[config.mk]
export PLATFORM = asap7
export DESIGN_NAME = tx_command_flat
export DESIGN_NICKNAME = d
export VERILOG_FILES = /design/src/rtl/tx_command_if.sv /design/src/rtl/tx_command.sv /design/src/flat_wrapper.sv
export SDC_FILE = /design/constraint.sdc
export NUM_CORES = 1
export LEC_CHECK = 0
export ABC_CLOCK_PERIOD_IN_PS = 290
export BUFFER_PORTS_ARGS = -buffer_cell BUFx2_ASAP7_75t_R
export CORE_AREA = 1 1 6.5 6.7
export CORNER = TC
export DETAILED_ROUTE_END_ITERATION = 16
export DIE_AREA = 0 0 7.5 7.7
export PLACE_DENSITY = 0.77
export SYNTH_ARGS = -nofsm -noshare
export SYNTH_HDL_FRONTEND = slang
export SYNTH_SLANG_ARGS = --single-unit
[constraint.sdc]
# times in ps, capacitances in fF
create_clock -name clk -period 290 [get_ports clk]
set_clock_uncertainty 10 [all_clocks]
set_input_delay 29 -clock clk [delete_from_list [all_inputs] [get_ports clk]]
set_output_delay 29 -clock clk [all_outputs]
set_load 0.5 [all_outputs]
[src/rtl/tx_command_if.sv]
// SPI-side and TX-FIFO-side signals of the coax transmit command handler.
interface tx_command_if;
    localparam int unsigned BYTE_W = 8;
    localparam int unsigned WORD_W = 10;

    logic                spi_cs;
    logic [BYTE_W-1:0]   spi_rx_data;
    logic                spi_rx_strobe;
    logic                tx_full;
    logic                tx_active;
    logic [WORD_W-1:0]   tx_data;
    logic                tx_load;
    logic [BYTE_W-1:0]   spi_tx_data;
    logic                overflow;

    // Host/SPI side plus FIFO status drive the handler.
    modport master (
        output spi_cs, spi_rx_data, spi_rx_strobe, tx_full, tx_active,
        input  tx_data, tx_load, spi_tx_data, overflow
    );

    // The command handler itself.
    modport slave (
        input  spi_cs, spi_rx_data, spi_rx_strobe, tx_full, tx_active,
        output tx_data, tx_load, spi_tx_data, overflow
    );
endinterface

[src/rtl/tx_command.sv]
// Decodes TX / TX-status commands from the SPI byte stream and packs byte
// pairs into 10-bit coax words for the transmit FIFO.
module tx_command #(
    parameter logic [7:0] TX_COMMAND     = 8'h04,
    parameter logic [7:0] STATUS_COMMAND = 8'h06
) (
    input  logic         clk,
    input  logic         reset,
    tx_command_if.slave  bus
);
    localparam int unsigned BYTE_W = 8;
    localparam int unsigned WORD_W = 10;
    localparam int unsigned HI_W   = WORD_W - BYTE_W;

    typedef enum logic [2:0] {
        IDLE,
        TX_HI,
        TX_LO,
        STATUS,
        IGNORE
    } state_t;

    state_t              state;
    logic [HI_W-1:0]     hi_bits;
    logic [WORD_W-1:0]   tx_data_q;
    logic                tx_load_q;
    logic [BYTE_W-1:0]   spi_tx_data_q;
    logic                overflow_q;
    logic [BYTE_W-1:0]   status_byte_c;

    // Snapshot of the status returned to the host on a status frame.
    assign status_byte_c = {5'b0, overflow_q, bus.tx_active, bus.tx_full};

    // Frame sequencing, word assembly and status reporting.
    always_ff @(posedge clk or negedge reset) begin
        if (!reset) begin
            state         <= IDLE;
            hi_bits       <= '0;
            tx_data_q     <= '0;
            tx_load_q     <= 1'b0;
            spi_tx_data_q <= '0;
            overflow_q    <= 1'b0;
        end else begin
            tx_load_q <= 1'b0;
            if (bus.spi_cs) begin
                // Frame end wins over a coincident strobe; partial words are dropped.
                state         <= IDLE;
                hi_bits       <= '0;
                spi_tx_data_q <= '0;
            end else if (bus.spi_rx_strobe) begin
                case (state)
                    IDLE: begin
                        if (bus.spi_rx_data == TX_COMMAND) begin
                            state         <= TX_HI;
                            spi_tx_data_q <= '0;
                        end else if (bus.spi_rx_data == STATUS_COMMAND) begin
                            state         <= STATUS;
                            spi_tx_data_q <= status_byte_c;
                        end else begin
                            state         <= IGNORE;
                            spi_tx_data_q <= '0;
                        end
                    end
                    TX_HI: begin
                        hi_bits <= bus.spi_rx_data[HI_W-1:0];
                        state   <= TX_LO;
                    end
                    TX_LO: begin
                        state <= TX_HI;
                        if (bus.tx_full) begin
                            overflow_q <= 1'b1;
                        end else begin
                            tx_data_q <= {hi_bits, bus.spi_rx_data};
                            tx_load_q <= 1'b1;
                        end
                    end
                    STATUS: begin
                        // Overflow was reported by the previous status byte, so clear it now.
                        spi_tx_data_q <= status_byte_c;
                        overflow_q    <= 1'b0;
                    end
                    IGNORE: begin
                        state <= IGNORE;
                    end
                    default: begin
                        state <= IDLE;
                    end
                endcase
            end
        end
    end

    assign bus.tx_data     = tx_data_q;
    assign bus.tx_load     = tx_load_q;
    assign bus.spi_tx_data = spi_tx_data_q;
    assign bus.overflow    = overflow_q;
endmodule

[src/flat_wrapper.sv]
// flat-port wrapper written by rule: the top's interface ports become plain ports
module tx_command_flat 
#(
    parameter logic [7:0] TX_COMMAND     = 8'h04,
    parameter logic [7:0] STATUS_COMMAND = 8'h06
)
  (clk, reset, bus_spi_cs, bus_spi_rx_data, bus_spi_rx_strobe, bus_tx_full, bus_tx_active, bus_tx_data, bus_tx_load, bus_spi_tx_data, bus_overflow);
  tx_command_if bus_i ();
  input  logic clk;
  input  logic reset;
  input wire logic [$bits(bus_i.spi_cs)-1:0] bus_spi_cs;
  input wire logic [$bits(bus_i.spi_rx_data)-1:0] bus_spi_rx_data;
  input wire logic [$bits(bus_i.spi_rx_strobe)-1:0] bus_spi_rx_strobe;
  input wire logic [$bits(bus_i.tx_full)-1:0] bus_tx_full;
  input wire logic [$bits(bus_i.tx_active)-1:0] bus_tx_active;
  output wire logic [$bits(bus_i.tx_data)-1:0] bus_tx_data;
  output wire logic [$bits(bus_i.tx_load)-1:0] bus_tx_load;
  output wire logic [$bits(bus_i.spi_tx_data)-1:0] bus_spi_tx_data;
  output wire logic [$bits(bus_i.overflow)-1:0] bus_overflow;
  assign bus_i.spi_cs = bus_spi_cs;
  assign bus_i.spi_rx_data = bus_spi_rx_data;
  assign bus_i.spi_rx_strobe = bus_spi_rx_strobe;
  assign bus_i.tx_full = bus_tx_full;
  assign bus_i.tx_active = bus_tx_active;
  assign bus_tx_data = bus_i.tx_data;
  assign bus_tx_load = bus_i.tx_load;
  assign bus_spi_tx_data = bus_i.spi_tx_data;
  assign bus_overflow = bus_i.overflow;
  tx_command #(.TX_COMMAND(TX_COMMAND), .STATUS_COMMAND(STATUS_COMMAND)) u_core (.clk(clk), .reset(reset), .bus(bus_i));
endmodule
[asap7_excerpts/config.mk]
# From asap7/config.mk (excerpt)
# The design's config.mk overrides what is set with ?=.
export DONT_USE_CELLS          = *x1p*_ASAP7* *xp*_ASAP7*
export DONT_USE_CELLS          += SDF* ICG*
export IO_PLACER_H             ?= M4
export IO_PLACER_V             ?= M5
export MIN_ROUTING_LAYER       ?= M2
export MIN_CLK_ROUTING_LAYER   ?= M4
export MAX_ROUTING_LAYER       ?= M7
[asap7_excerpts/tech.lef]
# From asap7/lef/asap7_tech_1x_201209.lef (excerpt)
LAYER M2
  TYPE ROUTING ;
  DIRECTION HORIZONTAL ;
  WIDTH 0.018 ;
  PITCH 0.045 0.036 ;
END M2
LAYER M3
  TYPE ROUTING ;
  DIRECTION VERTICAL ;
  PITCH 0.036 ;
  WIDTH 0.018 ;
END M3
LAYER M4
  TYPE ROUTING ;
  DIRECTION HORIZONTAL ;
  PITCH 0.048 ;
  WIDTH 0.024 ;
END M4
LAYER M5
  TYPE ROUTING ;
  DIRECTION VERTICAL ;
  PITCH 0.048 ;
  WIDTH 0.024 ;
END M5
LAYER M6
  TYPE ROUTING ;
  DIRECTION HORIZONTAL ;
  PITCH 0.064 ;
  WIDTH 0.032 ;
END M6
LAYER M7
  TYPE ROUTING ;
  DIRECTION VERTICAL ;
  PITCH 0.064 ;
  WIDTH 0.032 ;
  TYPE ROUTING ;
  DIRECTION VERTICAL ;
END M7
# From asap7/lef/asap7sc7p5t_28_R_1x_220121a.lef (excerpt)
SITE asap7sc7p5t
  CLASS CORE ;
  SIZE 0.054 BY 0.270 ;
END asap7sc7p5t
[asap7_excerpts/setRC.tcl]
# From asap7/setRC.tcl (excerpt)
# kohm/um and fF/um, for estimates until the routed wires are extracted.
set_layer_rc -layer M2 -resistance 4.62311E-02 -capacitance 1.84542E-01
set_layer_rc -layer M3 -resistance 3.63251E-02 -capacitance 1.53955E-01
set_layer_rc -layer M4 -resistance 2.03083E-02 -capacitance 1.89434E-01
set_layer_rc -layer M5 -resistance 1.93005E-02 -capacitance 1.71593E-01
set_layer_rc -layer M6 -resistance 1.18619E-02 -capacitance 1.76146E-01
set_layer_rc -layer M7 -resistance 1.25311E-02 -capacitance 1.47030E-01
set_wire_rc -signal -resistance 3.23151E-02 -capacitance 1.73323E-01
set_wire_rc -clock -resistance 5.13971E-02 -capacitance 1.44549E-01
[asap7_excerpts/cells.lib]
/* Parts of the Liberty data used for synthesis and timing (excerpt, values as in the source). It
   holds, for a selection of cell families, the type with the most instances after synthesis of run
   1. It also covers part of the worst setup path after synthesis of run 1. Some of that path's arcs
   have their delay table, with only the index points near the path's slews and loads. Where several
   tables fit an arc's edges, the slowest sets its delay; tables that set no delay on this path are
   left out. Units and nominal conditions, the same in each file, are given once. Other cells,
   attributes and tables are omitted. */
/* asap7/lib/NLDM/asap7sc7p5t_AO_RVT_TT_nldm_211120.lib.gz */
library (asap7sc7p5t_AO_RVT_TT_nldm_211120) {
  delay_model : table_lookup;
  capacitive_load_unit (1,ff);
  leakage_power_unit : "1pW";
  time_unit : "1ps";
  voltage_unit : "1V";
  nom_temperature : 25;
  nom_voltage : 0.7;
  operating_conditions (PVT_0P7V_25C) {
    process : 1;
    temperature : 25;
    voltage : 0.7;
  }
  lu_table_template (delay_template_7x7_x1) {
    variable_1 : input_net_transition;
    variable_2 : total_output_net_capacitance;
  }
  cell (AO21x2_ASAP7_75t_R) {
    area : 0.10206;
    pin (Y) {
      direction : output;
      function : "(A1 * A2) + (B)";
      max_capacitance : 92.16;
      timing () {
        related_pin : "B";
        timing_sense : positive_unate;
        timing_type : combinational;
        when : "(!A1 * A2)";
        cell_rise (delay_template_7x7_x1) {
          index_1 ("10, 20");
          index_2 ("1.44, 2.88, 5.76");
          values ( \
            "17.4474, 20.7418, 26.7015", \
            "20.6927, 23.9607, 29.9539" \
          );
        }
      }
    }
    pin (A1) {
      direction : input;
      capacitance : 0.556339;
    }
    pin (A2) {
      direction : input;
      capacitance : 0.5718;
    }
    pin (B) {
      direction : input;
      capacitance : 0.572446;
    }
  }
}
/* asap7/lib/NLDM/asap7sc7p5t_INVBUF_RVT_TT_nldm_220122.lib.gz */
library (asap7sc7p5t_INVBUF_RVT_TT_nldm_211120) {
  lu_table_template (delay_template_7x7_x1) {
    variable_1 : input_net_transition;
    variable_2 : total_output_net_capacitance;
  }
  cell (BUFx2_ASAP7_75t_R) {
    area : 0.0729;
    leakage_power () {
      value : 136.426;
    }
    pin (Y) {
      direction : output;
      function : "A";
      max_capacitance : 92.16;
    }
    pin (A) {
      direction : input;
      capacitance : 0.534279;
    }
  }
  cell (BUFx3_ASAP7_75t_R) {
    area : 0.08748;
    pin (Y) {
      direction : output;
      function : "A";
      max_capacitance : 92.16;
      timing () {
        related_pin : "A";
        timing_sense : positive_unate;
        timing_type : combinational;
        cell_rise (delay_template_7x7_x1) {
          index_1 ("20, 40, 80");
          index_2 ("2.88, 5.76, 11.52");
          values ( \
            "22.7706, 26.961, 34.7612", \
            "28.069, 32.3295, 40.228", \
            "35.2581, 39.5581, 47.4627" \
          );
        }
      }
    }
    pin (A) {
      direction : input;
      capacitance : 0.62959;
    }
  }
  cell (INVx1_ASAP7_75t_R) {
    area : 0.04374;
    leakage_power () {
      value : 51.1588;
    }
    pin (Y) {
      direction : output;
      function : "!A";
      max_capacitance : 46.08;
    }
    pin (A) {
      direction : input;
      capacitance : 0.619928;
    }
  }
  cell (INVx2_ASAP7_75t_R) {
    area : 0.05832;
    pin (Y) {
      direction : output;
      function : "!A";
      max_capacitance : 92.16;
      timing () {
        related_pin : "A";
        timing_sense : negative_unate;
        timing_type : combinational;
        cell_rise (delay_template_7x7_x1) {
          index_1 ("40, 80, 160");
          index_2 ("1.44, 2.88, 5.76");
          values ( \
            "14.8689, 20.0835, 27.8112", \
            "20.0249, 27.2426, 38.1003", \
            "27.0267, 36.9854, 52.263" \
          );
        }
      }
    }
    pin (A) {
      direction : input;
      capacitance : 1.19281;
    }
  }
}
/* asap7/lib/NLDM/asap7sc7p5t_SEQ_RVT_TT_nldm_220123.lib */
library (asap7sc7p5t_SEQ_RVT_TT_nldm_220123) {
  lu_table_template (delay_template_7x7) {
    variable_1 : input_net_transition;
    variable_2 : total_output_net_capacitance;
  }
  cell (DFFASRHQNx1_ASAP7_75t_R) {
    area : 0.37908;
    leakage_power () {
      value : 288.555;
    }
    pin (QN) {
      direction : output;
      function : "IQN";
      max_capacitance : 46.08;
      timing () {
        related_pin : "CLK";
        timing_sense : non_unate;
        timing_type : rising_edge;
        cell_fall (delay_template_7x7) {
          index_1 ("5, 10");
          index_2 ("2.88, 5.76");
          values ( \
            "67.2161, 80.6453", \
            "68.9454, 82.3745" \
          );
        }
      }
    }
    pin (CLK) {
      direction : input;
      capacitance : 0.462899;
    }
    pin (D) {
      direction : input;
      capacitance : 0.561679;
    }
    pin (RESETN) {
      direction : input;
      capacitance : 0.73979;
    }
    pin (SETN) {
      direction : input;
      capacitance : 1.07945;
    }
    ff (IQN,IQNN) {
      clear : "!SETN";
      clocked_on : "CLK";
      next_state : "!D";
      preset : "!RESETN";
    }
  }
}
/* asap7/lib/NLDM/asap7sc7p5t_SIMPLE_RVT_TT_nldm_211120.lib.gz */
library (asap7sc7p5t_SIMPLE_RVT_TT_nldm_211120) {
  lu_table_template (delay_template_7x7_x1) {
    variable_1 : input_net_transition;
    variable_2 : total_output_net_capacitance;
  }
  cell (AND3x1_ASAP7_75t_R) {
    area : 0.08748;
    leakage_power () {
      value : 100.76;
    }
    pin (Y) {
      direction : output;
      function : "(A * B * C)";
      max_capacitance : 46.08;
      timing () {
        related_pin : "B";
        timing_sense : positive_unate;
        timing_type : combinational;
        cell_rise (delay_template_7x7_x1) {
          index_1 ("20, 40");
          index_2 ("0.72, 1.44, 2.88");
          values ( \
            "26.3619, 30.0796, 36.5231", \
            "30.2558, 34.1009, 40.6426" \
          );
        }
      }
    }
    pin (A) {
      direction : input;
      capacitance : 0.589755;
    }
    pin (B) {
      direction : input;
      capacitance : 0.553015;
    }
    pin (C) {
      direction : input;
      capacitance : 0.55229;
    }
  }
  cell (AND4x1_ASAP7_75t_R) {
    area : 0.10206;
    pin (Y) {
      direction : output;
      function : "(A * B * C * D)";
      max_capacitance : 46.08;
      timing () {
        related_pin : "B";
        timing_sense : positive_unate;
        timing_type : combinational;
        cell_rise (delay_template_7x7_x1) {
          index_1 ("20, 40");
          index_2 ("1.44, 2.88, 5.76");
          values ( \
            "35.3909, 42.3627, 54.6418", \
            "39.8292, 46.6872, 59.0501" \
          );
        }
      }
    }
    pin (A) {
      direction : input;
      capacitance : 0.59462;
    }
    pin (B) {
      direction : input;
      capacitance : 0.552521;
    }
    pin (C) {
      direction : input;
      capacitance : 0.549304;
    }
    pin (D) {
      direction : input;
      capacitance : 0.567779;
    }
  }
}
# Cells and area after synthesis of run 1, for the excerpt's cell types
synth_cells_by_type:
  columns: ["lib_cell", "n", "total_area_um2"]
  rows:
  - ["INVx1", 21, 0.919]
  - ["DFFASRHQNx1", 20, 7.582]
  - ["AND3x1", 11, 0.962]
  - ["BUFx2", 7, 0.510]
  - ["AO21x2", 4, 0.408]
  - ["AND4x1", 2, 0.204]
  - ["INVx2", 2, 0.117]
  - ["BUFx3", 1, 0.087]
  - ["other types (16)", 38, 3.878]
  - ["total", 106, 14.667]

# Cell delays on the worst setup path before layout of run 1
# No wires, ideal clock.
synth_path_start:
  path_kind: "register to register"
  launch_clk_at_ps: 0.0
synth_path_arcs:
  columns: ["lib_cell", "arc", "edges", "input_transition_ps", "fanout", "output_load_fF", "cell_delay_ps"]
  rows:
  - ["DFFASRHQNx1", "CLK->QN", "rise->fall", 0.0, 5, 3.81, 69.8]
  - ["INVx2", "A->Y", "fall->rise", 44.1, 4, 2.85, 20.7]
  - ["AND4x1", "B->Y", "rise->rise", 23.7, 4, 2.73, 42.4]
  - ["BUFx3", "A->Y", "rise->rise", 32.2, 10, 5.62, 30.0]
  - ["AND3x1", "B->Y", "rise->rise", 21.0, 1, 0.57, 25.8]
  - ["AO21x2", "B->Y", "rise->rise", 11.8, 1, 0.56, 16.0]
synth_capture:
  arrival_ps: 204.7
  required_time_ps: 261.2
  path_slack_ps: 56.4

==> results of run 1 <==
==> where the power goes <==
part	leakage [µW]	internal [µW]	switching (µW)
logic	0.0111	7.83	10.4
registers	0.00298	49.1	0.838
clock network	0.000281	12.2	25.7
==> worst max-delay path, delay by kind of cell, from the launching register on <==
| family | cells | cell delay [ps] |
|---|---|---|
| AO/OA/AOI/OAI | 1 | 17 |
| buffers and inverters | 2 | 54 |
| flip-flops | 1 | 84 |
| AND/OR/NAND/NOR | 2 | 67 |
==> sequential cells by signal (all words and copies together), names as in the netlist <==
name,cells
u_core.hi_bits,2
u_core.bus.tx_data,10
u_core.state,3
u_core.bus.overflow,1
u_core.bus.tx_load,1
u_core.bus.spi_tx_data,3
==> routing by layer <==
metal  up-vias  part of all wire [%]
M6           0                     0
M7           -                     0
M1         440                     -
M4          23                   9.5
M2         579                    32
M3          70                    52
M5           0                   5.6
==> worst min-delay path by stage <==
| stage | from | to | slack [ps] |
|---|---|---|---|
| 2_1_floorplan | reset | u_core.bus.overflow | -2 |
| 4_1_cts | bus_spi_rx_data[4] | u_core.bus.tx_data[4] | 0.05 |
| 3_3_place_gp | reset | u_core.state[0] | 34 |
| 5_1_grt | bus_spi_rx_strobe | u_core.state[2] | 1 |
| 6_report | bus_spi_rx_strobe | u_core.state[2] | 3 |
| 3_5_place_dp | reset | u_core.state[1] | 34 |
==> placed cells by master (no fill, tap or decap), drive strengths merged, types with 2 or more instances in the layout <==
cell	count
OA22	2
AND3	11
AO32	3
TIEHI	20
DFFASRHQN	20
INV	24
OA211	2
OR3	4
AO21	10
BUF	46
TIELO	5
AND4	2
AOI21	4
OA21	2
NAND2	5
OR4	2
NOR2	2
==> through the flow <==
| step | setup slack [ps] | total power, µW | std cells | util [%] | hold slack (ps) |
|---|---|---|---|---|---|
| global placement | 52.43 | 66.62 | 190 | 62.28 | 33.51 |
| global route | 32.59 | 109.8 | 207 | 66.49 | 1.237 |
| detailed placement | 47.55 | 66.92 | 190 | 62.28 | 34.45 |
| CTS | 42.77 | 105.8 | 203 | 65.50 | 0.04828 |
| finish | 39.89 | 106.0 | 207 | 66.49 | 2.911 |
| floorplan | 56.44 | 60.84 | 129 | - | -2.163 |
==> what timing repair did <==
action                    CTS  global route
hold buffers                9             4
setup buffers               0             0
hold endpoints to repair   27             4
==> kinds of logic after synthesis <==
kind of cell / count (synthesis)
compound gates: 24
xor+xnor: 1
simple gates: 27
other cells: 2
buf+inv: 32
flops: 20
==> layout make-up <==
type,instances,share of cell area (%)
inverter,23,5.287
tie,25,5.585
multi-input combinational,52,26.81
timing repair buffer,43,16.16
tap,40,5.957
sequential,20,38.72
clock buffer,3,1.117
clock inverter,1,0.3723
==> flow_summary.ini, run 1 <==
[detailed_routing]
firstDrtPassIters = 3
avgRoutedWirePerCell_um = 1.372
wl_um = 284
antenna_left = 0
wl_m4_um = 27
drt_iter0_drc = 19
via_count = 1112
m2_length_um = 92
viasPerCell = 5.372
drc = 0
dr_wl_m3_um = 148

[critical_path]
path_class = reg -> reg
ff2ff_setup_slack_ps = 40
rr_endpoint = u_core.bus.tx_data[1]
crit_chain = INVx2 -> AND4x1 -> BUFx3 -> AND3x1 -> AO21x1
critPathMaxStageDelay_ps = 84
rr_startpoint = u_core.state[1]
crit_slowest_cell = DFFASRHQNx1
ff2ff_path_depth = 5
worstPathRequired_ps = 311
startpoint = u_core.state[1]
path_max_fanout = 12
start_kind = flop
cp-endpoint = u_core.bus.tx_data[1]
worstSetupEndpointType = flop
cp.arrival_ps = 271

[cells_and_area]
stdcell_area_um2 = 19.58
drive_gt1_share_pct = 37.72
nNetsFinal = 182
diodes = 0
area_growth_syn_to_layout_pct = 33.50
nFillCells = 177
seq_area_um2 = 7.582
multi_input_area_um2 = 5.249

[yosys]
avgSynthCellArea_um2 = 0.1384
synth_area_leader_cell = DFFASRHQNx1
synth.distinct_cells = 24
synth_compound_area_share_pct = 17.99
synth_most_common_cell = INVx1
async_flop_share_pct = 100.0
ys_warn_count = 1
ys_ff_latch = 20
synth_top_area_share_pct = 51.69
yosys.area_share.simple_pct = 16.70
synth_comb_area_leader = compound AO/OA/AOI/OAI gates
synth_xor_area_share_pct = 1.093
synth_common_cells = INVx1 (21), DFFASRHQNx1 (20), AND3x1 (11), BUFx2 (7), AO21x1 (6)
seq_area_frac_synth_pct = 51.69
synth_ff_type = DFFASRHQNx1
synthAdderAreaFrac_pct = 0
synth.cell_area_um2 = 14.67
synth_cells = 106
ys_top_cells_by_area = DFFASRHQNx1 (52%), AND3x1 (6.6%), INVx1 (6.3%)

[die]
pin_count = 34
start_util_pct = 49.80
rows = 20
die_y_um = 7.700
core_area_um2 = 29.45
die_w_um = 7.500
die-area_um2 = 57.75

[sta]
max_clock_freq_mhz = 3998
hold_viol = 0
setup_tns_ps = 0
finalCriticalPeriod_ps = 250.1
tightest_slew_ps = 85.76
finalSetupViolCount = 0
maxSlewHeadroom_pct = 73.20
fin_crit_sh_pct = 86.24
rsz0062_at_grt = no
drv_slew = 0

[cts]
clock-root-buffer = BUFx2
clk_latency_ps = 47
cts_made_buffers = 3
h-tree-depth = 1
cts.repair.resized = 0
cts_tree = built
cts_buffer_depth = 2
clkTransAtPathRegs_ps = 35
cts_sinks = 20

[grt]
grt_pass1_vias = 1166
m3_usage_pct = 13.48
m4_usage_pct = 1.979
grtUsagem2_pct = 12.10
overflow = 0
grt_pass1_wl_um = 473
track_usage_pct = 6.246
top_usage_layer = M3
grt_max_degree = 21

[placed_design]
hpwl_um = 226.5
dpl_cell_area_um2 = 18.34
finalWeightedCongestion = 0.4938
io_buffer_count = 28

[run]
cap_violations = 0

[power]
p_per_area_nw_per_um2 = 5414
vdd_drop_max_uv = 3924
p_leak_uw = 0.01433

[run_status]
status = complete, no violations

[worst_hold_path]
hold_path.class = in -> reg
hold_depth = 3
Power figures use the tool's default switching activity.
==> run 2: changes to the inputs <==
--- a/config.mk
+++ b/config.mk
@@ -5,13 +5,13 @@
 export SDC_FILE = /design/constraint.sdc
 export NUM_CORES = 1
 export LEC_CHECK = 0
-export ABC_CLOCK_PERIOD_IN_PS = 290
+export ABC_CLOCK_PERIOD_IN_PS = 222
 export BUFFER_PORTS_ARGS = -buffer_cell BUFx2_ASAP7_75t_R
-export CORE_AREA = 1 1 6.5 6.7
+export CORE_AREA = 1 1 6.8 7
 export CORNER = TC
 export DETAILED_ROUTE_END_ITERATION = 16
-export DIE_AREA = 0 0 7.5 7.7
-export PLACE_DENSITY = 0.77
+export DIE_AREA = 0 0 7.8 8
+export PLACE_DENSITY = 0.73
 export SYNTH_ARGS = -nofsm -noshare
 export SYNTH_HDL_FRONTEND = slang
 export SYNTH_SLANG_ARGS = --single-unit
==> constraint.sdc (replaced) <==
# times in ps, capacitances in fF
create_clock -name clk -period 222 [get_ports clk]
set_clock_uncertainty 10 [all_clocks]
set_input_delay 22.2 -clock clk [delete_from_list [all_inputs] [get_ports clk]]
set_output_delay 22.2 -clock clk [all_outputs]
set_load 0.5 [all_outputs]
==> run 2 against run 1 <==
Compared with the run above: worst hold slack got worse by 0.23 ps; first-iteration DRC count fell by 42%; combinational power grew 43%; sequential share of layout area fell by 2.1 points; clock power rose by 33%; final cell count is 6.8% higher; global-route usage down 0.18 points; non-clock buffer count up 12; die area up 8.1%; critical path depth unchanged; power increased by 33%; critical path type unchanged; critical endpoint is now u_core.bus.spi_tx_data[1].
==> flow_summary.ini, run 2 (synthesis results as in run 1) <==
[sta]
max_clock_freq_mhz = 4609
tightest_slew_ps = 83.31
maxSlewHeadroom_pct = 73.97
fin_crit_sh_pct = 97.73
hold_viol = 0
finalSetupViolCount = 0
drv_slew = 0
rsz0062_at_grt = yes
finalCriticalPeriod_ps = 217.0

[cts]
clock-root-buffer = BUFx2
cts_buffer_depth = 2
clk_latency_ps = 47
cts_made_buffers = 3
clkTransAtPathRegs_ps = 35
cts_tree = built
cts_sinks = 20
h-tree-depth = 1

[placed_design]
io_buffer_count = 28
finalWeightedCongestion = 0.5228
hpwl_um = 216.9
dpl_cell_area_um2 = 18.75

[detailed_routing]
antenna_left = 0
dr_wl_m3_um = 145
via_count = 1182
avgRoutedWirePerCell_um = 1.321
wl_m4_um = 31
m2_length_um = 92
viasPerCell = 5.348
firstDrtPassIters = 3
drt_iter0_drc = 11
wl_um = 292
drc = 0

[grt]
overflow = 0
grt_pass1_vias = 1215
grt_pass1_wl_um = 499
grt_max_degree = 21
track_usage_pct = 6.070

[critical_path]
ff2ff_path_depth = 5
worstPathRequired_ps = 259
rr_startpoint = u_core.state[1]
ff2ff_setup_slack_ps = 5
path_max_fanout = 4
cp.arrival_ps = 254
start_kind = flop
rr_endpoint = u_core.bus.spi_tx_data[1]
path_class = reg -> reg
worstSetupEndpointType = flop

[worst_hold_path]
hold_depth = 3
hold_path.class = in -> reg
hold_path_end = u_core.bus.spi_tx_data[1]
hold_start = bus_tx_active

[die]
rows = 21
start_util_pct = 45.19
die_w_um = 7.800
die-area_um2 = 62.40
die_y_um = 8
pin_count = 34
core_area_um2 = 32.46

[power]
p_leak_uw = 0.01627
vdd_drop_max_uv = 5519
p_per_area_nw_per_um2 = 6814
finalPower_uw = 141.2

[cells_and_area]
final_cell_mix = BUFx2 (49), INVx1 (21), DFFASRHQNx1 (20), TIEHIx1 (20), AND3x1 (11)
drive_gt1_share_pct = 43.02
seq_area_um2 = 7.582
nFillCells = 181
largest_register_ffs = 10
multi_input_area_um2 = 5.322
diodes = 0
nNetsFinal = 194
area_growth_syn_to_layout_pct = 41.26
layout_commonest_cell = BUFx2
stdcell_area_um2 = 20.72

[run_status]
status = complete, no violations

[run]
cap_violations = 0
[run 2: per-layer routing]
metal | up-vias | share of wire (%) | GRT usage (%)
M1 | 464 | - | -
M5 | 0 | 7.5 | 3.245
M3 | 76 | 50 | 12.66
M7 | - | 0 | 0
M6 | 0 | 0 | 0
M4 | 26 | 11 | 2.846
M2 | 616 | 32 | 11.06
[run 2: worst max-delay path by stage]
stage | startpoint | endpoint | slack, ps | cells after the start
detailed placement | u_core.state[0] | u_core.bus.tx_data[3] | 0.1 | 4
CTS | u_core.state[1] | u_core.bus.tx_data[4] | 1 | 5
floorplan | u_core.state[1] | u_core.bus.tx_data[2] | -12 | 5
global placement | u_core.state[0] | u_core.bus.tx_data[7] | 3 | 4
finish | u_core.state[1] | u_core.bus.spi_tx_data[1] | 5 | 5
global route | u_core.state[0] | u_core.bus.tx_data[8] | -1 | 5
[run 2: worst max-delay path, cell delays in order (launching register included)]
cell and delay (ps):
DFFASRHQNx1 71, BUFx3 28, XNOR2x2 30, AND3x1 26, NOR2x1 14, AO32x2 38
[run 2: repair_timing]
action | 4_1_cts | 5_1_grt
hold buffers | 18 | 0
cloned | 0 | 0
pin swaps | 0 | 5
setup endpoints to repair | 5 | 13
hold endpoints to repair | 36 | 0
setup buffers | 1 | 2
gates resized for setup | 2 | 1
[run 2: power breakdown]
part	leakage (µW)	internal, µW	switching [µW]
clock	0.000281	15.9	34.2
sequential	0.00298	64.1	0.894
combinational	0.0130	11.7	14.3
[run 2: final cells by class]
type	count	area share, %
inverter	23	4.996
timing repair buffer	55	20.13
multi-input combinational	52	25.69
sequential	20	36.59
clock inverter	1	0.3519
clock buffer	3	1.056
tap	42	5.911
tie	25	5.278
[run 2: stage by stage]
stage                     hold WS, ps  utilization (%)  std cells  setup TNS, ps  worst slack, ps
after detailed placement        27.62            57.77        196              0           0.1489
after floorplan                -8.963                -        129         -78.46           -11.50
after global placement          27.29            57.77        196              0            3.485
after CTS                       2.009            63.21        219              0           0.9891
final                           2.681            63.84        221              0            5.040
after global routing            1.192            63.84        221         -2.989           -1.166
==> run 3: changes to the inputs <==
--- a/config.mk
+++ b/config.mk
@@ -5,13 +5,13 @@
 export SDC_FILE = /design/constraint.sdc
 export NUM_CORES = 1
 export LEC_CHECK = 0
-export ABC_CLOCK_PERIOD_IN_PS = 222
+export ABC_CLOCK_PERIOD_IN_PS = 260
 export BUFFER_PORTS_ARGS = -buffer_cell BUFx2_ASAP7_75t_R
-export CORE_AREA = 1 1 6.8 7
+export CORE_AREA = 1 1 8.1 8.3
 export CORNER = TC
+export CTS_CLUSTER_DIAMETER = 50
 export DETAILED_ROUTE_END_ITERATION = 16
-export DIE_AREA = 0 0 7.8 8
-export PLACE_DENSITY = 0.73
+export DIE_AREA = 0 0 9.1 9.3
 export SYNTH_ARGS = -nofsm -noshare
 export SYNTH_HDL_FRONTEND = slang
 export SYNTH_SLANG_ARGS = --single-unit
==> constraint.sdc (replaced) <==
# times in ps, capacitances in fF
create_clock -name clk -period 260 [get_ports clk]
set_clock_uncertainty 10 [all_clocks]
set_input_delay 26 -clock clk [delete_from_list [all_inputs] [get_ports clk]]
set_output_delay 26 -clock clk [all_outputs]
set_load 0.5 [all_outputs]
==> run 3 against run 2 <==
Compared with the run above: critical path type unchanged; via count down 8.0%; largest power group unchanged; core utilization is 23 points lower; critical endpoint is now u_core.bus.tx_data[6]; combinational power is 20% lower.
==> flow_summary.ini, run 3 (synthesis results as in run 1) <==
[placed_design]
hpwl_um = 230.4
finalWeightedCongestion = 0.5288
dp_slack_ps = 3.903
dpl_cell_area_um2 = 18.69
placed_cells = 202
io_buffer_count = 28

[detailed_routing]
avgRoutedWirePerCell_um = 1.303
wl_m4_um = 34
drc = 0
viasPerCell = 4.923
m2_length_um = 113
antenna_left = 0
drt_iter0_drc = 14
firstDrtPassIters = 2
wl_um = 288
via_count = 1088
dr_wl_m3_um = 126

[die]
die-area_um2 = 84.63
die_y_um = 9.300
rows = 26
die_w_um = 9.100
pin_count = 34
start_util_pct = 29.54
core_area_um2 = 49.66

[cts]
cts_sinks = 20
h-tree-depth = 1
clkTransAtPathRegs_ps = 35
clk_latency_ps = 46
clock-root-buffer = BUFx2
cts_buffer_depth = 2
cts_setup_buffers = 0
cts_made_buffers = 3
cts_tree = built

[grt]
grt_pass1_wl_um = 477
track_usage_pct = 4.436
overflow = 0
grt_pass1_vias = 1081
grt_max_degree = 21

[cells_and_area]
nFillCells = 277
nNetsFinal = 184
diodes = 0
largest_register_ffs = 10
final_util_pct = 40.75
area_growth_syn_to_layout_pct = 37.98
final_cells = 221
drive_gt1_share_pct = 39.05
stdcell_area_um2 = 20.24
layout_commonest_cell = BUFx2
final_cell_mix = BUFx2 (46), INVx1 (21), DFFASRHQNx1 (20), TIEHIx1 (20), AND3x1 (11)

[power]
comb_power_share_pct = 16.3
p_switching_uw = 39.98
p_leak_uw = 0.01471
vdd_drop_max_uv = 1733
internal_power_uw = 88.72
pwr-share-seq_pct = 43.3
power_frac_clock_pct = 40.5
p_sw_share_pct = 31.06
p_per_area_nw_per_um2 = 6361

[critical_path]
crit_chain = INVx2 -> AND4x1 -> AND3x1 -> AO21x2
ff2ff_path_depth = 4
worstSetupEndpointType = flop
rr_endpoint = u_core.bus.tx_data[6]
cp.arrival_ps = 263
crit_slowest_cell = AND4x1
critPathMaxStageDelay_ps = 71
worstPathRequired_ps = 281
ff2ff_setup_slack_ps = 19
path_class = reg -> reg
path_max_fanout = 13
start_kind = flop
rr_startpoint = u_core.state[1]

[sta]
fin_crit_sh_pct = 92.74
finalSetupViolCount = 0
max_clock_freq_mhz = 4147
maxSlewHeadroom_pct = 69.16
tightest_slew_ps = 98.70
setup_tns_ps = 0
worst_slack_ps = 18.88
rsz0062_at_grt = no
hold_viol = 0
drv_slew = 0
finalCriticalPeriod_ps = 241.1

[worst_hold_path]
hold_path.class = in -> async

[run]
cap_violations = 0

[run_status]
status = complete, no violations
[run 3: cell count changes in the layout (fill, tap and decap cells not counted), sizes merged]
| cell | previous run | this run |
|---|---|---|
| BUF | 58 | 49 |
| INV | 24 | 23 |
[run 3: worst max path at each step]
stage | slack, ps | endpoint | startpoint
finish | 19 | u_core.bus.tx_data[6] | u_core.state[1]
global route | 8 | u_core.bus.tx_data[3] | u_core.state[2]
CTS | 18 | u_core.bus.tx_data[6] | u_core.state[1]
detailed placement | 4 | u_core.bus.tx_data[9] | u_core.state[1]
floorplan | 26 | u_core.bus.tx_data[2] | u_core.state[1]
global placement | 9 | u_core.bus.tx_data[9] | u_core.state[1]
[run 3: cell type report]
type	instances	area [µm²]	area share (%)
Sequential cell	20	7.582	37.46
Inverter	23	1.035	5.115
Tie cell	25	1.094	5.403
Tap cell	52	1.516	7.493
Timing Repair Buffer	45	3.310	16.35
Clock buffer	4	0.3937	1.945
Multi-Input combinational cell	52	5.307	26.22
[run 3: metrics by stage]
stage	hold WS [ps]	total power, µW
final	4.340	128.7
after global routing	2.244	134.1
after global placement	31.30	74.55
after detailed placement	31.46	74.70
after floorplan	-5.163	67.86
after CTS	3.719	129.8
[run 3: what timing repair did]
action,in CTS,in global routing
resized for setup,1,0
endpoints found under the hold margin,34,0
setup endpoints to repair,5,0
hold buffers,15,0
[run 3: power by group through the flow]
stage	clock [µW]	sequential, µW	combinational [µW]
after floorplan	0	57.6	10.2
after global placement	0	57.7	16.9
after detailed placement	0	57.7	17.0
after CTS	53.1	55.7	21.0
after global routing	55.8	55.7	22.5
final	52.1	55.7	20.9
[run 3: critical path, delay by kind of cell (launching register included)]
family          cells  cell delay, ps
simple gates        2             110
buf+inv             1              18
compound gates      1              17
flops               1              70
[run 3: routing by layer]
| layer | global-route usage (%) | vias to the layer above | part of all wire [%] |
|---|---|---|---|
| M7 | 0 | - | 0 |
| M4 | 2.616 | 17 | 12 |
| M5 | 1.502 | 0 | 4.9 |
| M2 | 9.706 | 565 | 39 |
| M6 | 0 | 0 | 0 |
| M3 | 8.065 | 62 | 44 |
| M1 | - | 444 | - |
